<file path="src/rtl/rgmii_rx_decode.sv">
// RGMII receive decode: turns DDR sample pairs into a GMII byte stream with a clock-enable
// strobe, assembling nibbles at 10/100 and filtering in-band link status during idle.
module rgmii_rx_decode #(
    parameter int STATUS_FILTER = 4,
    parameter bit ENABLE_INBAND = 1'b1
) (
    input  logic       clk,
    input  logic       rst_n,
    input  logic [4:0] rgmii_q1,
    input  logic [4:0] rgmii_q2,
    input  logic [1:0] speed,
    output logic [7:0] gmii_rxd,
    output logic       gmii_rx_dv,
    output logic       gmii_rx_er,
    output logic       gmii_rx_ce,
    output logic       link_up,
    output logic [1:0] link_speed,
    output logic       link_full_duplex
);
    typedef enum logic [1:0] {IDLE = 2'd0, NIB_HI = 2'd1, NIB_LO = 2'd2} state_t;
    localparam logic [3:0] FILT = 4'(STATUS_FILTER);

    state_t     state;
    logic [1:0] mode_q, mode_eff;
    logic       toggle, seen_idle, lo_er;
    logic [3:0] lo_nib, cand, cnt, cnt_nxt;
    logic       dv, er, is_1g, match;

    assign dv = rgmii_q1[4];
    assign er = rgmii_q1[4] ^ rgmii_q2[4];

    // Speed is only taken on idle cycles, or while still skipping the tail of a frame
    // that was cut by reset, so a frame always finishes in the mode it started in.
    always_comb begin
        mode_eff = mode_q;
        if (state == IDLE && (!dv || !seen_idle))
            mode_eff = speed;
    end
    assign is_1g = mode_eff[1];

    always_ff @(posedge clk or negedge rst_n) begin
        if (!rst_n) begin
            state      <= IDLE;
            mode_q     <= 2'b10;
            toggle     <= 1'b0;
            seen_idle  <= 1'b0;
            lo_nib     <= 4'h0;
            lo_er      <= 1'b0;
            gmii_rxd   <= 8'h00;
            gmii_rx_dv <= 1'b0;
            gmii_rx_er <= 1'b0;
            gmii_rx_ce <= 1'b0;
        end else begin
            mode_q <= mode_eff;
            if (!dv)
                seen_idle <= 1'b1;
            if (is_1g) begin
                gmii_rxd   <= {rgmii_q2[3:0], rgmii_q1[3:0]};
                gmii_rx_dv <= dv;
                gmii_rx_er <= er;
                gmii_rx_ce <= 1'b1;
                toggle     <= 1'b0;
                state      <= IDLE;
            end else begin
                case (state)
                    IDLE: begin
                        if (dv && seen_idle) begin
                            lo_nib     <= rgmii_q1[3:0];
                            lo_er      <= er;
                            gmii_rx_ce <= 1'b0;
                            state      <= NIB_HI;
                        end else begin
                            gmii_rxd   <= 8'h00;
                            gmii_rx_dv <= 1'b0;
                            gmii_rx_er <= 1'b0;
                            gmii_rx_ce <= toggle;
                            toggle     <= ~toggle;
                        end
                    end
                    NIB_HI: begin
                        gmii_rx_dv <= 1'b1;
                        gmii_rx_ce <= 1'b1;
                        if (dv) begin
                            gmii_rxd   <= {rgmii_q1[3:0], lo_nib};
                            gmii_rx_er <= lo_er | er;
                            state      <= NIB_LO;
                        end else begin
                            // Odd nibble count: flush the half byte as an errored byte.
                            gmii_rxd   <= {4'h0, lo_nib};
                            gmii_rx_er <= 1'b1;
                            toggle     <= 1'b0;
                            state      <= IDLE;
                        end
                    end
                    NIB_LO: begin
                        gmii_rx_ce <= 1'b0;
                        if (dv) begin
                            lo_nib <= rgmii_q1[3:0];
                            lo_er  <= er;
                            state  <= NIB_HI;
                        end else begin
                            // The end-of-frame dv=0 strobe comes from IDLE next cycle,
                            // keeping strobes at least two cycles apart.
                            gmii_rx_dv <= 1'b0;
                            gmii_rx_er <= 1'b0;
                            toggle     <= 1'b1;
                            state      <= IDLE;
                        end
                    end
                    default: state <= IDLE;
                endcase
            end
        end
    end

    always_comb begin
        match   = (cnt != 4'd0) && (rgmii_q1[3:0] == cand);
        cnt_nxt = 4'd1;
        if (match)
            cnt_nxt = (cnt >= FILT) ? cnt : cnt + 4'd1;
    end

    always_ff @(posedge clk or negedge rst_n) begin
        if (!rst_n) begin
            cand             <= 4'h0;
            cnt              <= 4'd0;
            link_up          <= 1'b0;
            link_speed       <= 2'b00;
            link_full_duplex <= 1'b0;
        end else if (ENABLE_INBAND) begin
            if (dv || er) begin
                cnt <= 4'd0;
            end else begin
                cnt <= cnt_nxt;
                if (!match)
                    cand <= rgmii_q1[3:0];
                if (cnt_nxt == FILT) begin
                    link_up          <= rgmii_q1[0];
                    link_speed       <= rgmii_q1[2:1];
                    link_full_duplex <= rgmii_q1[3];
                end
            end
        end
    end
endmodule

</file>
<file path="config.mk">
export PLATFORM = ihp-sg13g2
export DESIGN_NAME = rgmii_rx_decode
export DESIGN_NICKNAME = d
export VERILOG_FILES = /design/src/rtl/rgmii_rx_decode.sv
export SDC_FILE = /design/constraint.sdc
export NUM_CORES = 1
export LEC_CHECK = 0
export ABC_AREA = 0
export BUFFER_PORTS_ARGS = -buffer_cell sg13g2_buf_2
export CORE_MARGIN = 20
export CORE_UTILIZATION = 50
export DETAILED_ROUTE_END_ITERATION = 10
export MAX_ROUTING_LAYER = Metal4
export PLACE_DENSITY = 0.72
export SYNTH_ARGS = -nofsm -noshare
export SYNTH_HDL_FRONTEND = slang
export SYNTH_SLANG_ARGS = --single-unit
export TNS_END_PERCENT = 10
</file>
<file path="constraint.sdc">
create_clock -name clk -period 1.4 [get_ports clk]
set_input_delay 0 -clock clk [delete_from_list [all_inputs] [get_ports clk]]
set_output_delay 0 -clock clk [all_outputs]
set_load 0.05 [all_outputs]
</file>
==> results of run 1 <==
## power groups by stage
stage                     sequential [mW]  clock (mW)  combinational (mW)
after global placement               1.53           0               0.414
after floorplan                      1.64           0               0.185
after detailed placement             1.54           0               0.423
final                                1.52       0.480               0.431
after CTS                            1.52       0.489               0.435
after global routing                 1.54       0.533               0.465
## critical path: stages, from the launching register on
cell and delay, ps:
dfrbpq_1 200, buf_1 160, nand2_1 120, nor3_1 330
a21oi_1 140, a22oi_1 90
## through the flow
step           hold WS [ps]   util  instances
2_1_floorplan          97.0      -        149
4_1_cts                9.56  0.623        201
6_report               16.3  0.623        201
3_3_place_gp            173  0.576        180
5_1_grt                6.89  0.623        201
3_5_place_dp            178  0.576        180
## routing by layer
| layer | wire (microns) | global-route usage | vias to the layer above |
|---|---|---|---|
| Metal5 | 0 | - | - |
| Metal2 | 2510 | 0.134 | 541 |
| Metal4 | 91 | 0 | 0 |
| Metal3 | 2300 | 0.0933 | 34 |
| Metal1 | - | - | 640 |
## area by class of cell
class | instances | area (sq um) | share of cell area
Sequential cell | 33 | 1620 | 0.486
Multi-Input combinational cell | 96 | 1060 | 0.320
Timing Repair Buffer | 42 | 403 | 0.121
Clock buffer | 9 | 131 | 0.0393
Inverter | 14 | 76.2 | 0.0229
Clock inverter | 7 | 38.1 | 0.0115
## Yosys cell counts
library cell and n:
nor2b_1 2, dfrbpq_1 33, buf_4 1, inv_1 14
nand3b_1 3, buf_1 3, o21ai_1 9, buf_2 2
and2_1 1, xnor2_1 1, a21oi_1 15, nor3_1 3
nand3_1 10, nor2_1 7, xor2_1 6, mux2_1 11
or2_1 2, or3_1 1, nand2b_1 5, nor3_2 1
nand4_1 1, mux2_2 2, nor4_2 1, nand2_1 5
a22oi_1 10
## flip-flops by register name, indices dropped and copies added, names as in the netlist
name / cells
lo_er: 1
cand: 4
toggle: 1
link_up: 1
gmii_rxd: 8
seen_idle: 1
state: 2
mode_q: 1
gmii_rx_ce: 1
lo_nib: 4
cnt: 4
gmii_rx_dv: 1
link_speed: 2
gmii_rx_er: 1
link_full_duplex: 1
## how the worst min path moves through the flow
stage,start,to,slack [ps],cells after the start
global route,rgmii_q1[0],gmii_rxd[0],7,3
detailed placement,rgmii_q2[2],gmii_rxd[6],180,3
global placement,rgmii_q2[1],gmii_rxd[5],170,3
CTS,rgmii_q1[0],gmii_rxd[0],10,3
finish,rgmii_q1[0],gmii_rxd[0],20,3
floorplan,rst_n,cand[0],100,0
## cell families (layout without fill, tap and decap cells)
| family | count (synthesis) | after routing | synth area share |
|---|---|---|---|
| flops | 33 | 33 | 0.575 |
| buf+inv | 20 | 72 | 0.0465 |
| xor+xnor | 7 | 7 | 0.0362 |
| simple gates | 42 | 42 | 0.141 |
| compound gates | 34 | 34 | 0.116 |
| mux | 13 | 13 | 0.0852 |
==> results.py, run 1 <==
metrics = {
    "clock_network": {
        "cts.reportedPaths.clkPinSlew_ps": 40,
        "cts_buffer_depth": 2,
        "root_buffer": "buf_4",
        "postCtsSetupRepairBufs": 0,
        "cts_htree_levels": 3,
        "worstSkewPairLatency_ps": 210,
        "numCtsBuffers": 9,
        "post_cts_resize_count": 0,
        "cts_tree": "done",
        "cts_sinks": 33,
        "hold_buffers": 5,
    },
    "setup_path": {
        "ff2ff_setup_slack_ps": 220,
        "worstSetupStartpointType": "flop",
        "critPathArrivalTime_ps": 1260,
        "r2r-start": "state[0]",
        "startpoint": "state[0]",
        "regToRegEndpoint": "gmii_rxd[4]",
        "ff2ff_path_depth": 5,
        "crit_end": "gmii_rxd[4]",
        "required_ps": 1480,
        "critPathMaxFanout": 7,
        "cp-end-kind": "flop",
        "criticalPathCategory": "flop to flop",
    },
    "detailed_routing": {
        "vias": 1215,
        "drtAntennaViolNets": 0,
        "drt_wl_total_mm": 4.90,
        "drc": 0,
        "drt_iter0_drc": 59,
        "first_pass_iters": 4,
        "wire_per_inst_microns": 24.4,
        "routed_via_density": 6.04,
    },
    "placed_design": {
        "place_congestion": 0.596,
        "port_buffers": 27,
        "dp.final_hpwl_mm": 3.70,
        "place_area_sq_um": 3080,
        "dp_slack_ps": 238,
    },
    "power": {
        "leakagePower_nw": 144,
        "cellPowerDensity_nw_per_um2": 732,
        "p_seq_frac": 0.626,
        "switching_power_uw": 555,
        "p_sw_frac": 0.228,
        "p_comb_frac": 0.177,
        "power.total_mw": 2.44,
        "power_frac_clock": 0.197,
        "p_int_mw": 1.88,
        "ir_worst_vdd_mv": 5.14,
    },
    "cells_and_area": {
        "drive_above_1_share": 0.209,
        "n_fill_cell": 276,
        "fin_nets": 210,
        "diodes": 0,
        "syn2layout_area_growth_pct": 18.4,
        "mostFrequentLayoutCells": "33 x dfrbpq_1, 29 x buf_2, 21 x inv_1",
        "finalInstanceArea_sq_um": 3330,
        "layout_commonest_cell": "dfrbpq_1",
    },
    "sta": {
        "hold_violations": 0,
        "skew_ps": 4.01,
        "clock.fmax_mhz": 851,
        "slew_viol_final": 0,
        "grt_setup_unrepaired": "no",
        "slew_headroom": 0.849,
        "setup_viol_count_final": 0,
        "period_share": 0.839,
        "drv_fanout": 0,
        "tns_ps": 0,
        "worst-slew-pin-transition_ps": 379,
        "period_needed_ps": 1180,
        "fin_ws_ps": 225,
    },
    "synth": {
        "yosys_warnings": 1,
        "netlist_area_sq_um": 2810,
        "yosys.area.top_type": "dfrbpq_1",
        "synthesis.nets": 163,
        "synth_top_area_frac": 0.575,
        "yosysUniqueCellTypes": 25,
        "synth.area.top_cells": "dfrbpq_1 58%, mux2_1 7.1%, a21oi_1 4.8%",
        "seq_area_frac_synth": 0.575,
        "avgSynthCellArea_sq_um": 18.9,
        "syn-instance-count": 149,
        "ys_seq_elements": 33,
    },
    "grt": {
        "grt_usage": 0.0773,
        "grt_overflow_total": 0,
        "grt_pass1_vias": 1301,
        "grt_max_degree": 9,
        "grt_pass1_wl_mm": 7.80,
        "antenna_found_initial": 0,
    },
    "floorplanning": {
        "die_h_microns": 115,
        "core_sq_um": 5340,
        "start_util": 0.526,
        "die_w_microns": 115,
        "rows": 19,
        "die_area_sq_um": 13200,
        "io_pins": 29,
        "nWellTaps": 0,
    },
    "outcome": {
        "status": "finished, final reports clean",
    },
    "run": {
        "cap_violations": 0,
    },
    "min_path": {
        "min_path_type": "input port to flop",
    },
}
Note: power is estimated with default switching activity, not from simulation.
==> run 2, diff against run 1 <==
--- a/config.mk
+++ b/config.mk
@@ -5,13 +5,13 @@
 export SDC_FILE = /design/constraint.sdc
 export NUM_CORES = 1
 export LEC_CHECK = 0
-export ABC_AREA = 0
+export ABC_AREA = 1
 export BUFFER_PORTS_ARGS = -buffer_cell sg13g2_buf_2
 export CORE_MARGIN = 20
 export CORE_UTILIZATION = 50
 export DETAILED_ROUTE_END_ITERATION = 10
 export MAX_ROUTING_LAYER = Metal4
-export PLACE_DENSITY = 0.72
+export PLACE_DENSITY = 0.75
 export SYNTH_ARGS = -nofsm -noshare
 export SYNTH_HDL_FRONTEND = slang
 export SYNTH_SLANG_ARGS = --single-unit
==> constraint.sdc (replaced) <==
create_clock -name clk -period 1 [get_ports clk]
set_input_delay 0 -clock clk [delete_from_list [all_inputs] [get_ports clk]]
set_output_delay 0 -clock clk [all_outputs]
set_load 0.05 [all_outputs]
==> run 2 against run 1 <==
Against the previous run: non-clock buffer count grew 30; total power grew 37%; critical path depth is 3 higher; die area rose by 0.12%; clock skew up 2.4 ps; global-route usage is 0.86 points higher; critical path type unchanged; wire length up 21%; maximum frequency increased by 9.2%; cell count is 27% higher; the flow now finishes with violations (negative setup slack); count of clock-buffer cells in the layout stayed put; sequential power rose by 38%; via count is 20% higher.
==> results.py, run 2 <==
metrics = {
    "grt": {
        "grt_max_degree": 9,
        "grt_pass1_vias": 1437,
        "antenna_found_initial": 0,
        "grt_usage": 0.0859,
        "grt_pass1_wl_mm": 8.69,
        "grt_overflow_total": 0,
    },
    "setup_path": {
        "cp_cell_sequence": "nor2_2 -> nand2_2 -> xnor2_1 -> nand2_1 -> nor2_2 -> buf_1 -> nand3_1 -> nand2_2",
        "critPathArrivalTime_ps": 1180,
        "crit_buf_inv": 1,
        "required_ps": 1100,
        "worstSetupStartpointType": "flop",
        "criticalPathCategory": "flop to flop",
        "critPathMaxFanout": 5,
        "worst_path_dominant_cell_family": "simple AND/OR/NAND/NOR gates",
        "cp-end-kind": "flop",
        "cpPeakStageDelay_ps": 200,
        "cpMaxStageDelayCell": "dfrbpq_2",
    },
    "detailed_routing": {
        "drt_iter0_drc": 95,
        "wire_per_inst_microns": 23.2,
        "drc": 0,
        "metal3_length_mm": 2.39,
        "first_pass_iters": 4,
        "metal4WireLength_microns": 236,
        "routed_via_density": 5.74,
        "drt_wl_total_mm": 5.93,
        "drt-metal2-wl_mm": 3.30,
        "drtAntennaViolNets": 0,
        "vias": 1464,
    },
    "cells_and_area": {
        "n_fill_cell": 242,
        "largest_reg_flops": 8,
        "seq_area_sq_um": 1620,
        "diodes": 0,
        "layout_commonest_cell": "buf_1",
        "multi_input_area_sq_um": 1120,
        "syn2layout_area_growth_pct": 31.6,
        "fin_nets": 264,
        "mostFrequentLayoutCells": "35 x buf_1, 29 x nand2_1, 29 x dfrbpq_1",
        "finalInstanceArea_sq_um": 3710,
        "drive_above_1_share": 0.306,
        "largest_register": "gmii_rxd",
    },
    "sta": {
        "period_needed_ps": 1080,
        "worst-slew-pin-transition_ps": 219,
        "skew_ps": 6.39,
        "setup_viol_count_final": 7,
        "clock.fmax_mhz": 929,
        "slew_headroom": 0.913,
        "slew_viol_final": 0,
        "tns_ps": -279,
        "fin_hold_ws_ps": 14.3,
        "drv_fanout": 0,
        "grt_setup_unrepaired": "yes",
        "hold_violations": 0,
        "fin_ws_ps": -76.0,
        "period_share": 1.08,
    },
    "synth": {
        "yosysUniqueCellTypes": 20,
        "synth_top_area_frac": 0.574,
        "yosys.area.top_type": "dfrbpq_1",
        "synth.area.top_cells": "dfrbpq_1 57%, nand2_1 11%, inv_1 3.7%",
        "synth.most_common_cell": "nand2_1",
        "synthesis.nets": 185,
        "ys_top_cells_by_count": "42 x nand2_1, 33 x dfrbpq_1, 19 x inv_1",
        "netlist_area_sq_um": 2820,
        "avgSynthCellArea_sq_um": 16.5,
        "ys_seq_elements": 33,
        "synthFlopType": "dfrbpq_1",
        "seq_area_frac_synth": 0.574,
        "syn-instance-count": 171,
        "yosys_warnings": 1,
    },
    "placed_design": {
        "place_congestion": 0.580,
        "place_area_sq_um": 3170,
        "port_buffers": 27,
        "dp.final_hpwl_mm": 4.05,
        "dp_slack_ps": -66.2,
    },
    "min_path": {
        "min_path_type": "input port to flop",
    },
    "clock_network": {
        "numCtsBuffers": 9,
        "worstSkewPairLatency_ps": 220,
        "cts_htree_levels": 3,
        "cts_sinks": 33,
        "cts.reportedPaths.clkPinSlew_ps": 40,
        "cts_buffer_depth": 2,
        "cts_tree": "done",
        "root_buffer": "buf_4",
    },
    "outcome": {
        "status": "finished, violations left",
        "violations": "negative setup slack",
    },
    "power": {
        "leakagePower_nw": 133,
        "power.total_mw": 3.35,
        "cellPowerDensity_nw_per_um2": 904,
        "ir_worst_vdd_mv": 9.21,
    },
    "floorplanning": {
        "rows": 19,
        "die_h_microns": 115,
        "die_area_sq_um": 13200,
        "nWellTaps": 0,
        "core_sq_um": 5380,
        "io_pins": 29,
        "die_w_microns": 115,
        "start_util": 0.524,
    },
    "run": {
        "cap_violations": 0,
    },
}
-- run 2: cell count changes in the layout (fill, tap and decap cells not counted), sizes merged, moves of 4 or more --
cell,previous run,this run
buf,46,76
inv,21,27
a21oi,15,8
nor2,7,14
nand2,5,46
mux2,13,0
nor3,4,8
nand2b,5,0
-- run 2: final timing paths --
| kind | depth (start not counted) | to | from | slack, ps |
|---|---|---|---|---|
| max | 8 | link_speed[0] | cnt[3] | -80 |
| min | 3 | link_speed[1] | rgmii_q1[2] | 10 |
| max reg2reg | 8 | link_speed[0] | cnt[3] | -80 |
| min reg2reg | 2 | link_full_duplex | link_full_duplex | 290 |
| max in group asynchronous | 2 | state[1] | rst_n | 700 |
| min in group asynchronous | 2 | lo_nib[2] | rst_n | 110 |
-- run 2: cell type report --
class / instances / share of cell area
flip-flops and latches: 33 / 0.438
multi-input cells: 114 / 0.302
repair buffers: 72 / 0.185
clock buffers: 9 / 0.0353
inverters: 20 / 0.0299
clock inverters: 7 / 0.0103
-- run 2: where the power goes --
group          switching, mW  internal (mW)  total (mW)
Clock                  0.334          0.350       0.684
Combinational          0.348          0.215       0.563
Sequential            0.0718           2.03        2.10
-- run 2: per-stage QoR --
stage                      util  instances
after floorplan               -        171
after global placement    0.589        213
after detailed placement  0.589        213
after CTS                 0.646        237
after global routing      0.689        255
final                     0.689        255
-- run 2: layer usage --
layer   track usage  part of all wire
Metal2        0.157              0.56
Metal5            -                 0
Metal4      0.00223             0.040
Metal3       0.0955              0.40
-- run 2: cells by family (layout without fill, tap and decap cells) --
| kind of cell | Yosys count | in the layout | synth area share |
|---|---|---|---|
| simple gates | 83 | 83 | 0.244 |
| flops | 33 | 33 | 0.574 |
| compound gates | 24 | 24 | 0.0830 |
| buf+inv | 24 | 108 | 0.0625 |
| xor+xnor | 7 | 7 | 0.0361 |
-- run 2: worst min-delay path, stage by stage --
cell and delay, ps:
buf_2 100, nand3_1 60, nand2_1 40
-- run 2: repair_timing --
item / CTS / global route
pin swaps: 5 / 16
hold buffers: 5 / 0
hold endpoints to repair: 5 / 0
cloned: 0 / 0
setup buffers: 3 / 18
setup endpoints to repair: 16 / 24
gates resized for setup: 7 / 23
==> run 3, diff against run 2 <==
--- a/config.mk
+++ b/config.mk
@@ -11,7 +11,7 @@
 export CORE_UTILIZATION = 50
 export DETAILED_ROUTE_END_ITERATION = 10
 export MAX_ROUTING_LAYER = Metal4
-export PLACE_DENSITY = 0.75
+export PLACE_DENSITY_LB_ADDON = 0.08
 export SYNTH_ARGS = -nofsm -noshare
 export SYNTH_HDL_FRONTEND = slang
 export SYNTH_SLANG_ARGS = --single-unit
==> run 3 against run 2 <==
Against the previous run: the run still ends with negative setup slack unresolved; clock power shrank 1%; final area down 3.9%; via count shrank 12%; utilization is 2.7 points lower; non-clock buffer count is 16 lower; critical path depth stayed put; sequential cell count is the same; critical path type unchanged; sequential share of layout area grew 1.6 points; count of clock-buffer cells in the layout did not move; hold slack worse by 7.6 ps; critical endpoint is now gmii_rxd[3]; register-to-register slack improved by 60 ps; largest power group unchanged.
==> results.py, run 3 (synthesized netlist as in run 2, its figures left out) <==
metrics = {
    "cells_and_area": {
        "layoutNonFillerInstCount": 239,
        "n_fill_cell": 290,
        "largest_reg_flops": 8,
        "fin_nets": 248,
        "layout_commonest_cell": "dfrbpq_1",
        "diodes": 0,
        "multi_input_area_sq_um": 1110,
        "finalInstanceArea_sq_um": 3560,
        "seq_area_sq_um": 1620,
        "final_core_util": 0.662,
        "syn2layout_area_growth_pct": 26.4,
        "drive_above_1_share": 0.305,
        "mostFrequentLayoutCells": "32 x dfrbpq_1, 29 x nand2_1, 28 x buf_2",
        "largest_register": "gmii_rxd",
    },
    "floorplanning": {
        "io_pins": 29,
        "die_area_sq_um": 13200,
        "nWellTaps": 0,
        "rows": 19,
        "die_w_microns": 115,
        "core_sq_um": 5380,
        "die_h_microns": 115,
        "start_util": 0.524,
    },
    "clock_network": {
        "cts_sinks": 33,
        "cts_buffer_depth": 2,
        "cts_tree": "done",
        "root_buffer": "buf_4",
        "numCtsBuffers": 9,
        "cts.reportedPaths.clkPinSlew_ps": 40,
        "worstSkewPairLatency_ps": 220,
        "cts_htree_levels": 3,
    },
    "power": {
        "ir_worst_vdd_mv": 4.80,
        "p_sw_frac": 0.219,
        "switching_power_uw": 724,
        "power_frac_clock": 0.204,
        "p_comb_frac": 0.161,
        "p_int_mw": 2.58,
        "cellPowerDensity_nw_per_um2": 929,
        "leakagePower_nw": 131,
        "p_seq_frac": 0.634,
    },
    "grt": {
        "grt_usage": 0.0806,
        "antenna_found_initial": 0,
        "grt_overflow_total": 0,
        "grt_pass1_wl_mm": 8.18,
        "grt_max_degree": 9,
        "grt_pass1_vias": 1419,
    },
    "sta": {
        "slew_headroom": 0.909,
        "period_share": 1.02,
        "hold_violations": 0,
        "worst-slew-pin-transition_ps": 227,
        "setup_viol_count_final": 4,
        "skew_ps": 5.96,
        "period_needed_ps": 1020,
        "grt_setup_unrepaired": "yes",
        "fin_ws_ps": -17.6,
        "clock.fmax_mhz": 983,
        "drv_fanout": 0,
        "slew_viol_final": 0,
    },
    "detailed_routing": {
        "metal4WireLength_microns": 76,
        "top_layer": "Metal4",
        "wire_per_inst_microns": 21.3,
        "first_pass_iters": 4,
        "drt_wl_total_mm": 5.10,
        "drtAntennaViolNets": 0,
        "routed_via_density": 5.38,
        "drt_iter0_drc": 53,
        "drt-metal2-wl_mm": 2.58,
        "drc": 0,
        "metal3_length_mm": 2.44,
        "vias": 1287,
    },
    "setup_path": {
        "critPathArrivalTime_ps": 1120,
        "criticalPathCategory": "flop to flop",
        "required_ps": 1100,
        "critPathMaxFanout": 8,
        "cp-end-kind": "flop",
        "worstSetupStartpointType": "flop",
    },
    "outcome": {
        "status": "finished, violations left",
        "violations": "negative setup slack",
    },
    "min_path": {
        "min_path_type": "input port to flop",
    },
    "run": {
        "cap_violations": 0,
    },
    "placed_design": {
        "place_congestion": 0.602,
        "place_inst": 216,
        "dp_slack_ps": -34.3,
        "dp.final_hpwl_mm": 3.86,
        "place_area_sq_um": 3190,
        "port_buffers": 27,
    },
}
## run 3: power groups by stage
| stage | sequential [mW] | clock, mW | combinational, mW |
|---|---|---|---|
| 2_1_floorplan | 2.21 | 0 | 0.208 |
| 3_3_place_gp | 2.10 | 0 | 0.472 |
| 3_5_place_dp | 2.11 | 0 | 0.485 |
| 4_1_cts | 2.09 | 0.695 | 0.504 |
| 5_1_grt | 2.11 | 0.766 | 0.580 |
| 6_report | 2.10 | 0.675 | 0.534 |
## run 3: routing by layer
metal,up-vias,track usage
Metal5,-,-
Metal4,0,0.00186
Metal3,14,0.101
Metal2,558,0.133
Metal1,715,-
## run 3: worst max-delay path: stages (launching register included)
cell and delay, ps:
dfrbpq_1 180, nand2_2 70, nand3_1 60, nand4_1 180, buf_1 110, o21ai_1 70
buf_8 130, nand2_1 50, nand2_1 40
## run 3: final timing paths
path	startpoint	end	slack, ps	cells past startpoint
setup / recovery	seen_idle	gmii_rxd[3]	-20	8
hold / removal	rgmii_q1[0]	link_up	7	3
setup reg to reg	seen_idle	gmii_rxd[3]	-20	8
hold reg to reg	link_speed[1]	link_speed[1]	290	2
max in group asynchronous	rst_n	link_speed[0]	680	2
min in group asynchronous	rst_n	gmii_rx_er	30	1
## run 3: final cells by class
type                    instances  area share
inverters                      20      0.0311
repair buffers                 56       0.155
flip-flops and latches         33       0.455
multi-input cells             114       0.312
clock inverters                 7      0.0107
clock buffers                   9      0.0367
## run 3: what timing repair did
action	4_1_cts	5_1_grt
endpoints found under the hold margin	5	0
pin swaps	3	3
hold buffers	5	0
setup buffers	1	1
resized for setup	2	22
setup endpoints to repair	8	24
## run 3: metrics by stage
stage	power, mW	hold WS (ps)	setup TNS (ps)
after CTS	3.29	0.0571	-7.61
final	3.31	6.61	-24.6
after global routing	3.46	6.36	-1380
after global placement	2.57	201	0
after detailed placement	2.59	204	-135
after floorplan	2.42	97.0	0
